## src/rtl/mdu_pkg.sv

```systemverilog
// Shared encodings for the iterative multiply/divide unit: op codes, FSM states,
// divide-by-zero LO fill value and a small op decode helper.
package mdu_pkg;

    localparam logic [2:0] MDU_MULT  = 3'd0;
    localparam logic [2:0] MDU_MULTU = 3'd1;
    localparam logic [2:0] MDU_DIV   = 3'd2;
    localparam logic [2:0] MDU_DIVU  = 3'd3;
    localparam logic [2:0] MDU_MTHI  = 3'd4;
    localparam logic [2:0] MDU_MTLO  = 3'd5;
    localparam logic [2:0] MDU_MFHI  = 3'd6;
    localparam logic [2:0] MDU_MFLO  = 3'd7;

    typedef enum logic [1:0] {
        ST_IDLE = 2'd0,
        ST_MUL  = 2'd1,
        ST_DIV  = 2'd2,
        ST_FIX  = 2'd3
    } mdu_state_e;

    // LO after a divide by zero is this bit replicated across the register.
    localparam logic MDU_DIVZ_LO_FILL = 1'b1;

    function automatic logic op_is_signed(input logic [2:0] op);
        return (op == MDU_MULT) || (op == MDU_DIV);
    endfunction

endpackage

```

## src/rtl/mdu_iterative_if.sv

```systemverilog
// EX-stage <-> MDU signal bundle. The master is the pipeline, the slave is the MDU.
interface mdu_iterative_if
    import mdu_pkg::*;
#(
    parameter int WIDTH = 32
);
    // Handshake: an op is taken on a rising edge when op_valid_i=1, stall_o=0 and
    // flush_i=0; stall_o is the inverse of ready and the pipeline holds EX while it is 1.
    logic             op_valid_i;
    logic [2:0]       op_i;
    logic [WIDTH-1:0] rs_data_i;
    logic [WIDTH-1:0] rt_data_i;
    logic             flush_i;
    logic             stall_o;
    logic             busy_o;
    logic             done_o;
    logic [WIDTH-1:0] hi_o;
    logic [WIDTH-1:0] lo_o;
    logic [WIDTH-1:0] mf_data_o;
    mdu_state_e       state_dbg;

    modport master (
        output op_valid_i, op_i, rs_data_i, rt_data_i, flush_i,
        input  stall_o, busy_o, done_o, hi_o, lo_o, mf_data_o, state_dbg
    );

    modport slave (
        input  op_valid_i, op_i, rs_data_i, rt_data_i, flush_i,
        output stall_o, busy_o, done_o, hi_o, lo_o, mf_data_o, state_dbg
    );
endinterface

```

## src/rtl/mdu_sign_fix.sv

```systemverilog
// Conditional two's-complement negate; gives |x| for operands and restores result signs.
module mdu_sign_fix #(
    parameter int N = 32
) (
    input  logic [N-1:0] value,
    input  logic         negate,
    output logic [N-1:0] result
);
    assign result = negate ? ((~value) + N'(1)) : value;
endmodule

```

## src/rtl/mdu_iterative.sv

```systemverilog
// Iterative MULT/MULTU/DIV/DIVU unit with HI/LO and MT/MF access for the EX stage.
// Optional macro MDU_EARLY_OUT_EN: early MUL exit on zero multiplier bits, direct DIV-by-zero.
module mdu_iterative
    import mdu_pkg::*;
#(
    parameter int WIDTH = 32,
    parameter int CNT_W = $clog2(WIDTH) + 1
) (
    input logic            CLOCK,
    input logic            RESET,
    mdu_iterative_if.slave bus
);

    mdu_state_e         state, state_nxt;
    logic [CNT_W-1:0]   cnt;
    logic [2*WIDTH-1:0] prod, mcand, prod_fixed;
    logic [WIDTH-1:0]   mplier, rem, quo, dvsr;
    logic [WIDTH-1:0]   hi_q, lo_q;
    logic [WIDTH-1:0]   abs_rs, abs_rt, quo_fixed, rem_fixed;
    logic [WIDTH:0]     rem_sh, trial;
    logic               neg_lo, neg_hi, div_zero, is_div, done_q;
    logic               accept_mul, accept_div, write_mthi, write_mtlo, fix_write;
    logic               mul_last, div_last, busy;
    logic               rs_neg, rt_neg, rt_zero;

    assign rs_neg  = op_is_signed(bus.op_i) & bus.rs_data_i[WIDTH-1];
    assign rt_neg  = op_is_signed(bus.op_i) & bus.rt_data_i[WIDTH-1];
    assign rt_zero = (bus.rt_data_i == '0);

    mdu_sign_fix #(.N(WIDTH))   u_abs_rs  (.value(bus.rs_data_i), .negate(rs_neg), .result(abs_rs));
    mdu_sign_fix #(.N(WIDTH))   u_abs_rt  (.value(bus.rt_data_i), .negate(rt_neg), .result(abs_rt));
    mdu_sign_fix #(.N(2*WIDTH)) u_fix_prd (.value(prod), .negate(neg_lo), .result(prod_fixed));
    mdu_sign_fix #(.N(WIDTH))   u_fix_quo (.value(quo),  .negate(neg_lo), .result(quo_fixed));
    mdu_sign_fix #(.N(WIDTH))   u_fix_rem (.value(rem),  .negate(neg_hi), .result(rem_fixed));

`ifdef MDU_EARLY_OUT_EN
    // Stop once the bit consumed this cycle is the last non-zero multiplier bit.
    assign mul_last = (cnt == CNT_W'(1)) || (mplier[WIDTH-1:1] == '0);
`else
    assign mul_last = (cnt == CNT_W'(1));
`endif
    assign div_last = (cnt == CNT_W'(1));

    // Restoring step: shift next dividend bit into the partial remainder, trial subtract.
    assign rem_sh = {rem, quo[WIDTH-1]};
    assign trial  = rem_sh - {1'b0, dvsr};

    always_ff @(posedge CLOCK or posedge RESET) begin
        if (RESET) state <= ST_IDLE;
        else       state <= state_nxt;
    end

    always_comb begin
        state_nxt  = state;
        accept_mul = 1'b0;
        accept_div = 1'b0;
        write_mthi = 1'b0;
        write_mtlo = 1'b0;
        fix_write  = 1'b0;
        case (state)
            ST_IDLE: begin
                if (bus.op_valid_i && !bus.flush_i) begin
                    case (bus.op_i)
                        MDU_MULT, MDU_MULTU: begin
                            accept_mul = 1'b1;
                            state_nxt  = ST_MUL;
                        end
                        MDU_DIV, MDU_DIVU: begin
                            accept_div = 1'b1;
                            state_nxt  = ST_DIV;
`ifdef MDU_EARLY_OUT_EN
                            if (rt_zero) state_nxt = ST_FIX;
`endif
                        end
                        MDU_MTHI: write_mthi = 1'b1;
                        MDU_MTLO: write_mtlo = 1'b1;
                        default: ;
                    endcase
                end
            end
            ST_MUL: begin
                if (bus.flush_i)   state_nxt = ST_IDLE;
                else if (mul_last) state_nxt = ST_FIX;
            end
            ST_DIV: begin
                if (bus.flush_i)   state_nxt = ST_IDLE;
                else if (div_last) state_nxt = ST_FIX;
            end
            ST_FIX: begin
                state_nxt = ST_IDLE;
                fix_write = !bus.flush_i;
            end
            default: state_nxt = ST_IDLE;
        endcase
    end

    always_ff @(posedge CLOCK or posedge RESET) begin
        if (RESET) begin
            cnt      <= '0;
            prod     <= '0;
            mcand    <= '0;
            mplier   <= '0;
            rem      <= '0;
            quo      <= '0;
            dvsr     <= '0;
            neg_lo   <= 1'b0;
            neg_hi   <= 1'b0;
            div_zero <= 1'b0;
            is_div   <= 1'b0;
        end else begin
            if (accept_mul || accept_div) begin
                cnt      <= CNT_W'(WIDTH);
                neg_lo   <= rs_neg ^ rt_neg;
                neg_hi   <= rs_neg;
                div_zero <= rt_zero;
                is_div   <= accept_div;
            end
            if (accept_mul) begin
                prod   <= '0;
                mcand  <= {{WIDTH{1'b0}}, abs_rs};
                mplier <= abs_rt;
            end
            if (accept_div) begin
`ifdef MDU_EARLY_OUT_EN
                // Skipping the iterations, so preload what they would leave in the remainder.
                rem <= rt_zero ? abs_rs : '0;
`else
                rem <= '0;
`endif
                quo  <= abs_rs;
                dvsr <= abs_rt;
            end
            if (state == ST_MUL) begin
                if (mplier[0]) prod <= prod + mcand;
                mcand  <= mcand << 1;
                mplier <= mplier >> 1;
                cnt    <= cnt - CNT_W'(1);
            end
            if (state == ST_DIV) begin
                if (!trial[WIDTH]) begin
                    rem <= trial[WIDTH-1:0];
                    quo <= {quo[WIDTH-2:0], 1'b1};
                end else begin
                    rem <= rem_sh[WIDTH-1:0];
                    quo <= {quo[WIDTH-2:0], 1'b0};
                end
                cnt <= cnt - CNT_W'(1);
            end
        end
    end

    always_ff @(posedge CLOCK or posedge RESET) begin
        if (RESET) begin
            hi_q   <= '0;
            lo_q   <= '0;
            done_q <= 1'b0;
        end else begin
            done_q <= fix_write;
            if (fix_write) begin
                if (is_div) begin
                    hi_q <= rem_fixed;
                    lo_q <= div_zero ? {WIDTH{MDU_DIVZ_LO_FILL}} : quo_fixed;
                end else begin
                    {hi_q, lo_q} <= prod_fixed;
                end
            end else if (write_mthi) begin
                hi_q <= bus.rs_data_i;
            end else if (write_mtlo) begin
                lo_q <= bus.rs_data_i;
            end
        end
    end

    assign busy          = (state != ST_IDLE);
    assign bus.busy_o    = busy;
    assign bus.stall_o   = bus.op_valid_i & busy;
    assign bus.done_o    = done_q;
    assign bus.hi_o      = hi_q;
    assign bus.lo_o      = lo_q;
    assign bus.state_dbg = state;

    always_comb begin
        bus.mf_data_o = '0;
        case (bus.op_i)
            MDU_MFHI: bus.mf_data_o = hi_q;
            MDU_MFLO: bus.mf_data_o = lo_q;
            default:  bus.mf_data_o = '0;
        endcase
    end

endmodule

```

## src/flat_wrapper.sv

```systemverilog
// flat-port wrapper written by rule: the top's interface ports become plain ports
module mdu_iterative_flat import mdu_pkg::*;
#(
    parameter int WIDTH = 32,
    parameter int CNT_W = $clog2(WIDTH) + 1
)
  (CLOCK, RESET, bus_op_valid_i, bus_op_i, bus_rs_data_i, bus_rt_data_i, bus_flush_i, bus_stall_o, bus_busy_o, bus_done_o, bus_hi_o, bus_lo_o, bus_mf_data_o, bus_state_dbg);
  mdu_iterative_if #(.WIDTH(WIDTH)) bus_i ();
  input logic CLOCK;
  input logic RESET;
  input wire logic [$bits(bus_i.op_valid_i)-1:0] bus_op_valid_i;
  input wire logic [$bits(bus_i.op_i)-1:0] bus_op_i;
  input wire logic [$bits(bus_i.rs_data_i)-1:0] bus_rs_data_i;
  input wire logic [$bits(bus_i.rt_data_i)-1:0] bus_rt_data_i;
  input wire logic [$bits(bus_i.flush_i)-1:0] bus_flush_i;
  output wire logic [$bits(bus_i.stall_o)-1:0] bus_stall_o;
  output wire logic [$bits(bus_i.busy_o)-1:0] bus_busy_o;
  output wire logic [$bits(bus_i.done_o)-1:0] bus_done_o;
  output wire logic [$bits(bus_i.hi_o)-1:0] bus_hi_o;
  output wire logic [$bits(bus_i.lo_o)-1:0] bus_lo_o;
  output wire logic [$bits(bus_i.mf_data_o)-1:0] bus_mf_data_o;
  output wire logic [$bits(bus_i.state_dbg)-1:0] bus_state_dbg;
  assign bus_i.op_valid_i = bus_op_valid_i;
  assign bus_i.op_i = bus_op_i;
  assign bus_i.rs_data_i = bus_rs_data_i;
  assign bus_i.rt_data_i = bus_rt_data_i;
  assign bus_i.flush_i = bus_flush_i;
  assign bus_stall_o = bus_i.stall_o;
  assign bus_busy_o = bus_i.busy_o;
  assign bus_done_o = bus_i.done_o;
  assign bus_hi_o = bus_i.hi_o;
  assign bus_lo_o = bus_i.lo_o;
  assign bus_mf_data_o = bus_i.mf_data_o;
  assign bus_state_dbg = bus_i.state_dbg;
  mdu_iterative #(.WIDTH(WIDTH), .CNT_W(CNT_W)) u_core (.CLOCK(CLOCK), .RESET(RESET), .bus(bus_i));
endmodule
```

## config.mk

```make
export PLATFORM = ihp-sg13g2
export DESIGN_NAME = mdu_iterative_flat
export DESIGN_NICKNAME = d
export VERILOG_FILES = /design/src/rtl/mdu_pkg.sv /design/src/rtl/mdu_iterative_if.sv /design/src/rtl/mdu_sign_fix.sv /design/src/rtl/mdu_iterative.sv /design/src/flat_wrapper.sv
export SDC_FILE = /design/constraint.sdc
export NUM_CORES = 1
export LEC_CHECK = 0
export CAP_MARGIN = 20
export CORE_MARGIN = 20
export CORE_UTILIZATION = 45
export DETAILED_ROUTE_END_ITERATION = 10
export DONT_BUFFER_PORTS = 1
export PLACE_DENSITY = 0.63
export SLEW_MARGIN = 20
export SYNTH_ARGS = -nofsm -noshare
export SYNTH_HDL_FRONTEND = slang
export SYNTH_SLANG_ARGS = --single-unit
```

## constraint.sdc

```tcl
create_clock -name CLOCK -period 7.33 [get_ports CLOCK]
set_input_delay 0.3665 -clock CLOCK [delete_from_list [all_inputs] [get_ports CLOCK]]
set_output_delay 0.3665 -clock CLOCK [all_outputs]
set_load 0.02 [all_outputs]
```

==> results.json, run 1 <==
{
  "yosys.cell_count.top_type": "o21ai_1",
  "wl_metal3_um": 50800,
  "vias_per_cell": 7.07,
  "clock_tree.htree_level_count": 3,
  "postLayoutSetupSlackWorst_ns": 3.71,
  "globalRouteOverflowTotal": 0,
  "final_cycle_share_pct": 49.3,
  "synth.yosys.warnings": 1,
  "synthTopCellsByCount": "o21ai_1 (502), buf_1 (395), nand2_1 (344)",
  "proportion_of_synthesized_chip_area_in_sequential_cells_pct": 36.2,
  "clk-insertion-delay-late_ns": 0.29,
  "drt.antenna.violating_nets": 0,
  "fillers": 5844,
  "first_global_vias": 22200,
  "grt_start_max_net_pins": 9,
  "die_h_um": 356,
  "synthFlopType": "dfrbpq_1",
  "clockBufferDepth": 3,
  "drive_above_1_share_pct": 2.67,
  "setup_total_negative_slack_ns": 0,
  "max_slew.worst_pin.slew_ns": 0.946,
  "synth_cell_type_count": 34,
  "reg2reg_slack_ns": 3.71,
  "floorplan.initialDensity_pct": 46.0,
  "critical-path-top-cell-by-count": "o21ai_1",
  "clock_sinks": 333,
  "synth_area_um2": 45000,
  "cp_data_arrival_time_ns": 3.77,
  "first_iter_violations": 1713,
  "layout.nets": 3327,
  "setup_viol": 0,
  "critPathLaunchType": "register",
  "drc_errors": 0,
  "dieWidth_um": 356,
  "power_per_cell_area_nw_per_um2": 191,
  "die-area_um2": 127000,
  "placement.setup.worst_slack_ns": 3.81,
  "run_status": "finished clean",
  "timing.max_cap.violations": 0,
  "ctsHoldBuffers": 0,
  "antenna_diode_count": 0,
  "endpoint_required_time_on_the_critical_path_ns": 7.49,
  "max-slew-margin-rel_pct": 62.3,
  "critical_path.max_fanout": 8,
  "period_needed_ns": 3.62,
  "reg2reg_from": "u_core.quo[31]",
  "crit_path_cell_trace": "nor2b_1 > o21ai_1 > a21oi_1 > o21ai_1 > nand4_1 > a22oi_1 > a21oi_1 > nor4_2 > a221oi_1 > nor3_2 > nor4_1 > nor3_2 > a21o_1 > nand4_1 > buf_1 > buf_1 > nand3_1 > xor2_1 > o21ai_1",
  "clk_root_buffer_cell": "buf_16",
  "clkSlewWorstSetupHoldPaths_ns": 0.03,
  "globalplace.congestion": 0.595,
  "gr-usage-all-layers_pct": 10.9,
  "synth.area.top_cells": "dfrbpq_1 (36%), o21ai_1 (10%), buf_1 (6.4%), xnor2_1 (6.2%), nand2_1 (5.5%)",
  "pins_over_their_fanout_limit": 0,
  "maxClockFrequency_ghz": 0.277,
  "cts_buffers": 51,
  "synthDominantAreaCellType": "dfrbpq_1",
  "post-synth-top-area-fraction_pct": 36.2,
  "syn_avg_cell_area_um2": 13.4,
  "worstRegToRegCells": 19,
  "timing.hold.worst_path_depth": 2,
  "route.vias.total": 23100,
  "worstPathBufferInverterCount": 2,
  "cpPeakStageDelay_ns": 0.29,
  "detailroute.wirelength.metal4_um": 6520,
  "timing.hold.ws_ns": 0.204,
  "hold_start": "bus_rs_data_i[0]",
  "tritoncts": "done",
  "cellLeakagePower_nw": 3450,
  "routed_length_on_metal2_um": 52100,
  "detail_route.wirelength_um": 109000,
  "crit_path_end_kind": "register",
  "critPathSlowestCell": "nand4_1",
  "synth_nets": 3422,
  "final-max-slew-violation-count": 0,
  "core_region_area_um2": 97900,
  "synth-seq-cells": 333,
  "grt_setup_unrepaired": "false",
  "synthesis.instances": 3351,
  "postCtsResizedCells": 0,
  "dr.pass1.iters": 5,
  "hold_viol_final": 0,
  "flow.area_growth_from_synthesis_pct": 2.72,
  "fp_rows": 82,
  "count_of_input_and_output_buffers": 0,
  "grt_first_pass_wirelength_um": 163000,
  "max-vdd-ir-drop_mv": 4.09,
  "detailedPlacementHpwl_um": 88600,
  "critical-path-top-delay-family": "simple AND/OR/NAND/NOR gates",
  "num_io_pins": 172,
  "final.setup_skew_ns": 0.00742,
  "layout.area.seq_um2": 16300,
  "min_path_type": "in2reg",
  "reg2reg_to": "u_core.rem[11]",
  "wl_per_cell_um": 33.6,
  "whs_endpoint": "u_core.mcand[0]",
  "critical_path_class": "reg2reg",
  "post-cts-setup-buffer-count": 0,
  "antenna_found_initial": 0,
  "tapcell.inserted": 0,
  "multi_input_comb_area_um2": 24100
}
==> state kept, by name (all words and copies together), names as in the netlist, 2 cells and up <==
signal,cells
u_core.mcand,64
u_core.prod,64
u_core.bus.hi_o,32
u_core.bus.lo_o,32
u_core.dvsr,32
u_core.mplier,32
u_core.quo,32
u_core.rem,32
u_core.cnt,6
u_core.bus.state_dbg,2
==> worst max-delay path by stage <==
stage               depth (start not counted)           endpoint      startpoint  slack [ns]
global route                               19      u_core.rem[2]  u_core.quo[31]        3.40
detailed placement                         19     u_core.rem[11]  u_core.quo[31]        3.81
CTS                                        19     u_core.rem[11]  u_core.quo[31]        3.79
floorplan                                   1  u_core.bus.done_o           RESET        1.15
finish                                     19     u_core.rem[11]  u_core.quo[31]        3.71
global placement                           19      u_core.rem[0]  u_core.quo[31]        3.97
==> stage by stage <==
step | area, um2 | util [%] | total power [mW] | std cells
3_5_place_dp | 43600 | 44.6 | 7.05 | 3203
4_1_cts | 46200 | 47.2 | 8.79 | 3261
2_1_floorplan | 45000 | - | 6.47 | 3351
6_report | 46200 | 47.2 | 8.84 | 3261
3_3_place_gp | 43600 | 44.6 | 6.96 | 3203
5_1_grt | 46200 | 47.2 | 9.28 | 3261
==> layout by cell type (no fill, tap or decap), types with 57 or more instances in the layout <==
master,n
dfrbpq_1,333
nand3_1,111
buf_16,57
inv_1,163
a21o_1,57
nor2_1,213
xnor2_1,193
xor2_1,151
o21ai_1,502
a21oi_1,191
a22oi_1,166
buf_1,321
nand2_1,344
nor2b_1,63
nor3_1,62
==> logic make-up (layout without fill, tap and decap cells) <==
logic type | Yosys count | in the layout | synth area share [%]
buffers and inverters | 632 | 542 | 10.2
DFF | 333 | 333 | 36.2
and+or+nand+nor | 1050 | 1050 | 20.2
muxes | 30 | 30 | 1.21
AOI/OAI and AO/OA | 962 | 962 | 21.1
xor gates and xnor gates | 344 | 344 | 11.1
==> layer usage <==
layer	vias up	global-route usage (%)	part of all wire, %
Metal1	11300	-	-
Metal2	10900	25.3	48
Metal3	864	18.2	46
Metal4	8	0.629	6.0
Metal5	-	0	0.067
==> layout make-up <==
class	count	area share [%]
clock buffer	58	5.64
inverter	163	1.92
multi-input combinational	2386	52.1
sequential	333	35.3
timing repair buffer	321	5.04
==> power breakdown <==
part / total, mW / switching [mW] / internal, mW
Combinational: 2.88 / 1.73 / 1.15
Clock: 1.73 / 0.591 / 1.14
Sequential: 4.23 / 0.742 / 3.48
Total: 8.84 / 3.06 / 5.77
(Power assumes the default switching activity.)
==> run 2, diff against run 1 <==
- PLACE_DENSITY: 0.63 -> 0.65
- clock period: 7.33 -> 2.95 ns (I/O delays scaled with it)
==> run 2 against run 1 <==
Effect of this change:
- the run now ends with negative setup slack unresolved
- maximum frequency is 20% higher
- critical path depth is 6 higher
- final area is 6.3% higher
- sequential power is 150% higher
- clock power is 150% higher
- final cell count is 7.8% higher
- flip-flop and latch count stayed put
==> results.json, run 2 (synthesis results as in run 1) <==
{
  "max-vdd-ir-drop_mv": 9.07,
  "grt_start_max_net_pins": 9,
  "layout.area.seq_um2": 16300,
  "first_global_vias": 22700,
  "antenna_diode_count": 0,
  "detailedPlacementHpwl_um": 89000,
  "max-slew-margin-rel_pct": 74.9,
  "timing.hold.ws_ns": 0.0356,
  "critical_path_class": "reg2reg",
  "multi_input_comb_area_um2": 24400,
  "power_per_cell_area_nw_per_um2": 474,
  "core_region_area_um2": 97900,
  "layout.nets": 3582,
  "layout_common_cells": "o21ai_1 (502), buf_1 (480), nand2_1 (319), dfrbpq_1 (316), nor2_1 (206)",
  "maxUsedRoutingLayer": "Metal5",
  "finalPower_mw": 23.3,
  "period_needed_ns": 3.02,
  "setup_total_negative_slack_ns": -0.171,
  "final_common_cell": "o21ai_1",
  "globalplace.congestion": 0.581,
  "max_slew.worst_pin.slew_ns": 0.630,
  "timing.max_cap.violations": 0,
  "route.vias.total": 24600,
  "final.setup_skew_ns": 0.0111,
  "fillers": 5637,
  "critical_path.max_fanout": 5,
  "tritoncts": "done",
  "pins_over_their_fanout_limit": 0,
  "largest_registers": "u_core.mcand (64), u_core.prod (64)",
  "clk_root_buffer_cell": "buf_16",
  "vias_per_cell": 7.00,
  "run_status": "finished, violations left",
  "num_io_pins": 172,
  "worstRegToRegCells": 25,
  "floorplan.initialDensity_pct": 46.0,
  "cellLeakagePower_nw": 3320,
  "die-area_um2": 127000,
  "internal_power_mw": 15.2,
  "drive_above_1_share_pct": 6.06,
  "die_h_um": 356,
  "routed_length_on_metal2_um": 53000,
  "gr-usage-all-layers_pct": 11.1,
  "setup_viol": 7,
  "clk-insertion-delay-late_ns": 0.29,
  "finalCoreUtilization_pct": 50.2,
  "endpoint_required_time_on_the_critical_path_ns": 3.11,
  "wl_per_cell_um": 32.4,
  "sequential_fraction_of_design_power_pct": 44.9,
  "min_path_type": "in2reg",
  "critPathLaunchType": "register",
  "postLayoutSetupSlackWorst_ns": -0.0675,
  "timing.hold.worst_path_depth": 2,
  "power_switching_share_pct": 34.6,
  "final_cycle_share_pct": 102,
  "hold_viol_final": 0,
  "first_iter_violations": 1970,
  "crit_path_end_kind": "register",
  "antenna_found_initial": 1,
  "dieWidth_um": 356,
  "power.combinational.fraction_pct": 36.6,
  "detail_route.wirelength_um": 114000,
  "grt_setup_unrepaired": "true",
  "placement.setup.worst_slack_ns": -0.0540,
  "drt.antenna.violating_nets": 0,
  "wl_metal3_um": 52900,
  "failed_checks": "negative setup slack",
  "clockBufferDepth": 3,
  "grt_first_pass_wirelength_um": 167000,
  "cts_buffers": 51,
  "tapcell.inserted": 0,
  "count_of_input_and_output_buffers": 0,
  "cp_data_arrival_time_ns": 3.18,
  "dr.pass1.iters": 5,
  "final-max-slew-violation-count": 0,
  "flow.area_growth_from_synthesis_pct": 9.22,
  "drc_errors": 0,
  "detailroute.wirelength.metal4_um": 7680,
  "power_frac_clock_pct": 18.5,
  "clkSlewWorstSetupHoldPaths_ns": 0.03,
  "fp_rows": 82,
  "maxClockFrequency_ghz": 0.331,
  "clock_sinks": 333,
  "globalRouteOverflowTotal": 0,
  "power.switching_mw": 8.05,
  "clock_tree.htree_level_count": 3
}
==> run 2: cell count changes in the layout (fill, tap and decap cells not counted), moves of 8 or more <==
cell	before	now
a21oi_1	191	183
a21oi_2	1	9
buf_1	321	480
buf_2	0	38
dfrbpq_1	333	316
dfrbpq_2	0	17
dlygate4sd3_1	0	46
nand2_1	344	319
nand2_2	0	25
nor4_1	22	14
nor4_2	8	16
==> run 2: layout make-up <==
type	instances	share of cell area, %
timing repair buffer	576	10.0
clock buffer	58	5.31
sequential	333	33.2
inverter	163	1.82
multi-input combinational	2386	49.6
==> run 2: what timing repair did <==
action | CTS | global route
setup buffers | 31 | 99
pin swaps | 12 | 83
resized for setup | 3 | 112
endpoints found under the hold margin | 70 | 2
hold buffers | 44 | 2
endpoints found under the setup margin | 23 | 58
==> run 2: per-layer routing <==
layer	GRT usage (%)	vias to the layer above
Metal5	0	-
Metal2	25.6	11700
Metal4	0.533	32
Metal3	18.9	1109
Metal1	-	11800
==> run 2: critical path, stage by stage, from the launching register on <==
cell and delay (ns):
dfrbpq_2 0.20, or3_1 0.16, or4_1 0.22, buf_1 0.08, buf_1 0.06, buf_1 0.07, buf_1 0.06, buf_1 0.07
buf_1 0.06, buf_1 0.07, buf_1 0.07, buf_1 0.07, buf_1 0.07, buf_1 0.07, buf_1 0.07, buf_1 0.10
or3_1 0.17, nor2_2 0.10, nand4_1 0.10, buf_2 0.12, or3_1 0.17, o21ai_1 0.13, xor2_1 0.13, a221oi_1 0.29
a21oi_1 0.09, a21oi_1 0.10
==> run 2: metrics by stage <==
stage | instance area [um2] | cells
detailed placement | 44300 | 3285
global route | 49200 | 3516
CTS | 47900 | 3418
floorplan | 45000 | 3351
finish | 49200 | 3516
global placement | 44300 | 3285
==> run 2: final timing paths <==
check,to,start,slack [ns]
min in group asynchronous,u_core.mcand[15],RESET,0.46
worst min register to register,u_core.cnt[5],u_core.cnt[5],0.28
worst min-delay path,u_core.quo[0],bus_rs_data_i[0],0.04
max in group asynchronous,u_core.mplier[7],RESET,1.33
worst max register to register,u_core.bus.lo_o[23],u_core.prod[5],-0.07
worst max-delay path,u_core.bus.lo_o[23],u_core.prod[5],-0.07
==> run 2: power groups by stage <==
stage / Sequential [mW] / Clock [mW] / Combinational [mW]
after floorplan: 9.22 / 0 / 6.75
after global placement: 10.4 / 0 / 7.03
after detailed placement: 10.4 / 0 / 7.23
after CTS: 10.4 / 4.30 / 7.37
after global routing: 10.6 / 4.47 / 9.29
final: 10.5 / 4.31 / 8.52
==> run 3, diff against run 2 <==
- SETUP_SLACK_MARGIN: unset -> 0.1
==> run 3 against run 2 <==
Effect of this change:
- first-iteration DRC count decreased by 2.3%
- critical path type unchanged
- sequential share of layout area shrank 0.23 points
- the run still ends with negative setup slack unresolved
- critical endpoint is now u_core.bus.lo_o[7]
- clock-buffer cell count did not move
- final area rose by 0.70%
- utilization up 0.35 points
- worst hold slack got worse by 0.0063 ns
- global-route usage up 0.14 points
==> results.json, run 3 (synthesis results as in run 1) <==
{
  "gr-usage-all-layers_pct": 11.2,
  "setup.worst_path.end": "u_core.bus.lo_o[7]",
  "hold_viol_final": 0,
  "reg2reg_from": "u_core.quo[1]",
  "sequential_fraction_of_design_power_pct": 44.8,
  "fillers": 5609,
  "maxUsedRoutingLayer": "Metal5",
  "reg2reg_slack_ns": -0.22,
  "routed_length_on_metal2_um": 53400,
  "drc_errors": 0,
  "power_per_cell_area_nw_per_um2": 471,
  "globalplace.congestion": 0.581,
  "power_switching_share_pct": 34.6,
  "detail_route.wirelength_um": 114000,
  "finalPower_mw": 23.3,
  "final_cycle_share_pct": 107,
  "tapcell.inserted": 0,
  "critical_path_class": "reg2reg",
  "die_h_um": 356,
  "crit_path_end_kind": "register",
  "antenna_found_initial": 0,
  "globalRouteOverflowTotal": 0,
  "drt.antenna.violating_nets": 0,
  "timing.hold.ws_ns": 0.0293,
  "dr.pass1.iters": 5,
  "die-area_um2": 127000,
  "postLayoutSetupSlackWorst_ns": -0.219,
  "vias_per_cell": 6.99,
  "clk-insertion-delay-late_ns": 0.29,
  "run_status": "finished, violations left",
  "first_global_vias": 23000,
  "antenna_diode_count": 0,
  "cp_data_arrival_time_ns": 3.33,
  "count_of_non_filler_cells_in_the_finished_layout": 3545,
  "startpoint": "u_core.quo[1]",
  "critical_path.max_fanout": 4,
  "worstPathBufferInverterCount": 27,
  "drive_above_1_share_pct": 6.74,
  "max_slew.worst_pin.slew_ns": 0.667,
  "failed_checks": "negative setup slack",
  "clk_root_buffer_cell": "buf_16",
  "grt_setup_unrepaired": "true",
  "pins_over_their_fanout_limit": 0,
  "power_frac_clock_pct": 18.5,
  "cpPeakStageDelay_ns": 0.25,
  "layout.area.seq_um2": 16300,
  "route.vias.total": 24800,
  "max-vdd-ir-drop_mv": 8.42,
  "final_common_cell": "o21ai_1",
  "wl_metal3_um": 53100,
  "clock_tree.htree_level_count": 3,
  "grt_start_max_net_pins": 9,
  "clockBufferDepth": 3,
  "critPathSlowestCell": "or4_1",
  "critPathLaunchType": "register",
  "worstRegToRegCells": 34,
  "wl_per_cell_um": 32.3,
  "cellLeakagePower_nw": 3310,
  "detailroute.wirelength.metal4_um": 7780,
  "clock_sinks": 333,
  "clkSlewWorstSetupHoldPaths_ns": 0.03,
  "period_needed_ns": 3.17,
  "dieWidth_um": 356,
  "final-max-slew-violation-count": 0,
  "power.combinational.fraction_pct": 36.7,
  "layout_common_cells": "o21ai_1 (502), buf_1 (499), nand2_1 (316), dfrbpq_1 (314), nor2_1 (200)",
  "min_path_type": "in2reg",
  "max-slew-margin-rel_pct": 73.4,
  "maxClockFrequency_ghz": 0.316,
  "post-place-cells": 3285,
  "timing.max_cap.violations": 0,
  "core_region_area_um2": 97900,
  "largest_registers": "u_core.mcand (64), u_core.prod (64)",
  "internal_power_mw": 15.2,
  "first_iter_violations": 1924,
  "floorplan.initialDensity_pct": 46.0,
  "num_io_pins": 172,
  "cp_num_cells": 34,
  "grt_first_pass_wirelength_um": 169000,
  "setup_viol": 6,
  "endpoint_required_time_on_the_critical_path_ns": 3.11,
  "power.switching_mw": 8.07,
  "flow.area_growth_from_synthesis_pct": 9.99,
  "critical-path-top-cell-by-count": "buf_1",
  "detailedPlacementHpwl_um": 89000,
  "tritoncts": "done",
  "critical-path-top-delay-family": "buffers and inverters",
  "final.setup_skew_ns": 0.0110,
  "multi_input_comb_area_um2": 24500,
  "reg2reg_to": "u_core.bus.lo_o[7]",
  "count_of_input_and_output_buffers": 0,
  "layout.nets": 3611,
  "fp_rows": 82,
  "cts_buffers": 51
}
run 3: layout make-up:
cell class / count / area share, %
clock buffer: 58 / 5.27
timing repair buffer: 605 / 10.5
multi-input combinational: 2386 / 49.4
inverter: 163 / 1.80
sequential: 333 / 33.0
run 3: worst reg2reg max path: cells and delay by family (launching register included):
family                 cells  stage delay [ns]
XOR/XNOR                   1             0.11
buffers and inverters     27             1.87
AND/OR/NAND/NOR            3             0.48
flip-flops                 1             0.19
AO/OA/AOI/OAI              3             0.36
run 3: power groups by stage:
stage                     clock [mW]  sequential [mW]  combinational, mW
after floorplan                    0             9.22               6.75
after global placement             0             10.4               7.03
after detailed placement           0             10.4               7.23
after CTS                       4.30             10.4               7.56
after global routing            4.47             10.6               9.34
final                           4.32             10.5               8.55
run 3: routing by layer:
metal | global-route usage, % | vias up
Metal1 | - | 11900
Metal2 | 26.0 | 11700
Metal3 | 19.0 | 1154
Metal4 | 0.669 | 25
Metal5 | 0 | -
run 3: timing repair:
action / in CTS / in global routing
pin swaps: 39 / 88
hold buffers: 44 / 3
setup buffers: 104 / 51
endpoints found under the hold margin: 70 / 3
endpoints found under the setup margin: 48 / 69
resized for setup: 21 / 122
run 3: metrics by stage:
| stage | TNS, ns | setup WS (ns) | instance area (um2) | utilization [%] |
|---|---|---|---|---|
| 6_report | -0.654 | -0.219 | 49500 | 50.6 |
| 5_1_grt | -10.77 | -0.403 | 49500 | 50.6 |
| 4_1_cts | 0 | 0.0750 | 48500 | 49.5 |
| 3_5_place_dp | -0.502 | -0.0540 | 44300 | 45.3 |
| 3_3_place_gp | 0 | 0.0223 | 44300 | 45.3 |
| 2_1_floorplan | -0.0725 | -0.0725 | 45000 | - |
run 3: worst min path at each step:
stage	startpoint	end	slack, ns	cells past startpoint
floorplan	u_core.cnt[5]	u_core.cnt[5]	0.26	1
global placement	u_core.cnt[5]	u_core.cnt[5]	0.28	1
detailed placement	u_core.cnt[5]	u_core.cnt[5]	0.28	1
CTS	bus_rs_data_i[11]	u_core.bus.lo_o[11]	0.0006	2
global route	bus_rt_data_i[19]	u_core.mplier[19]	0.001	2
finish	bus_rs_data_i[0]	u_core.quo[0]	0.03	2
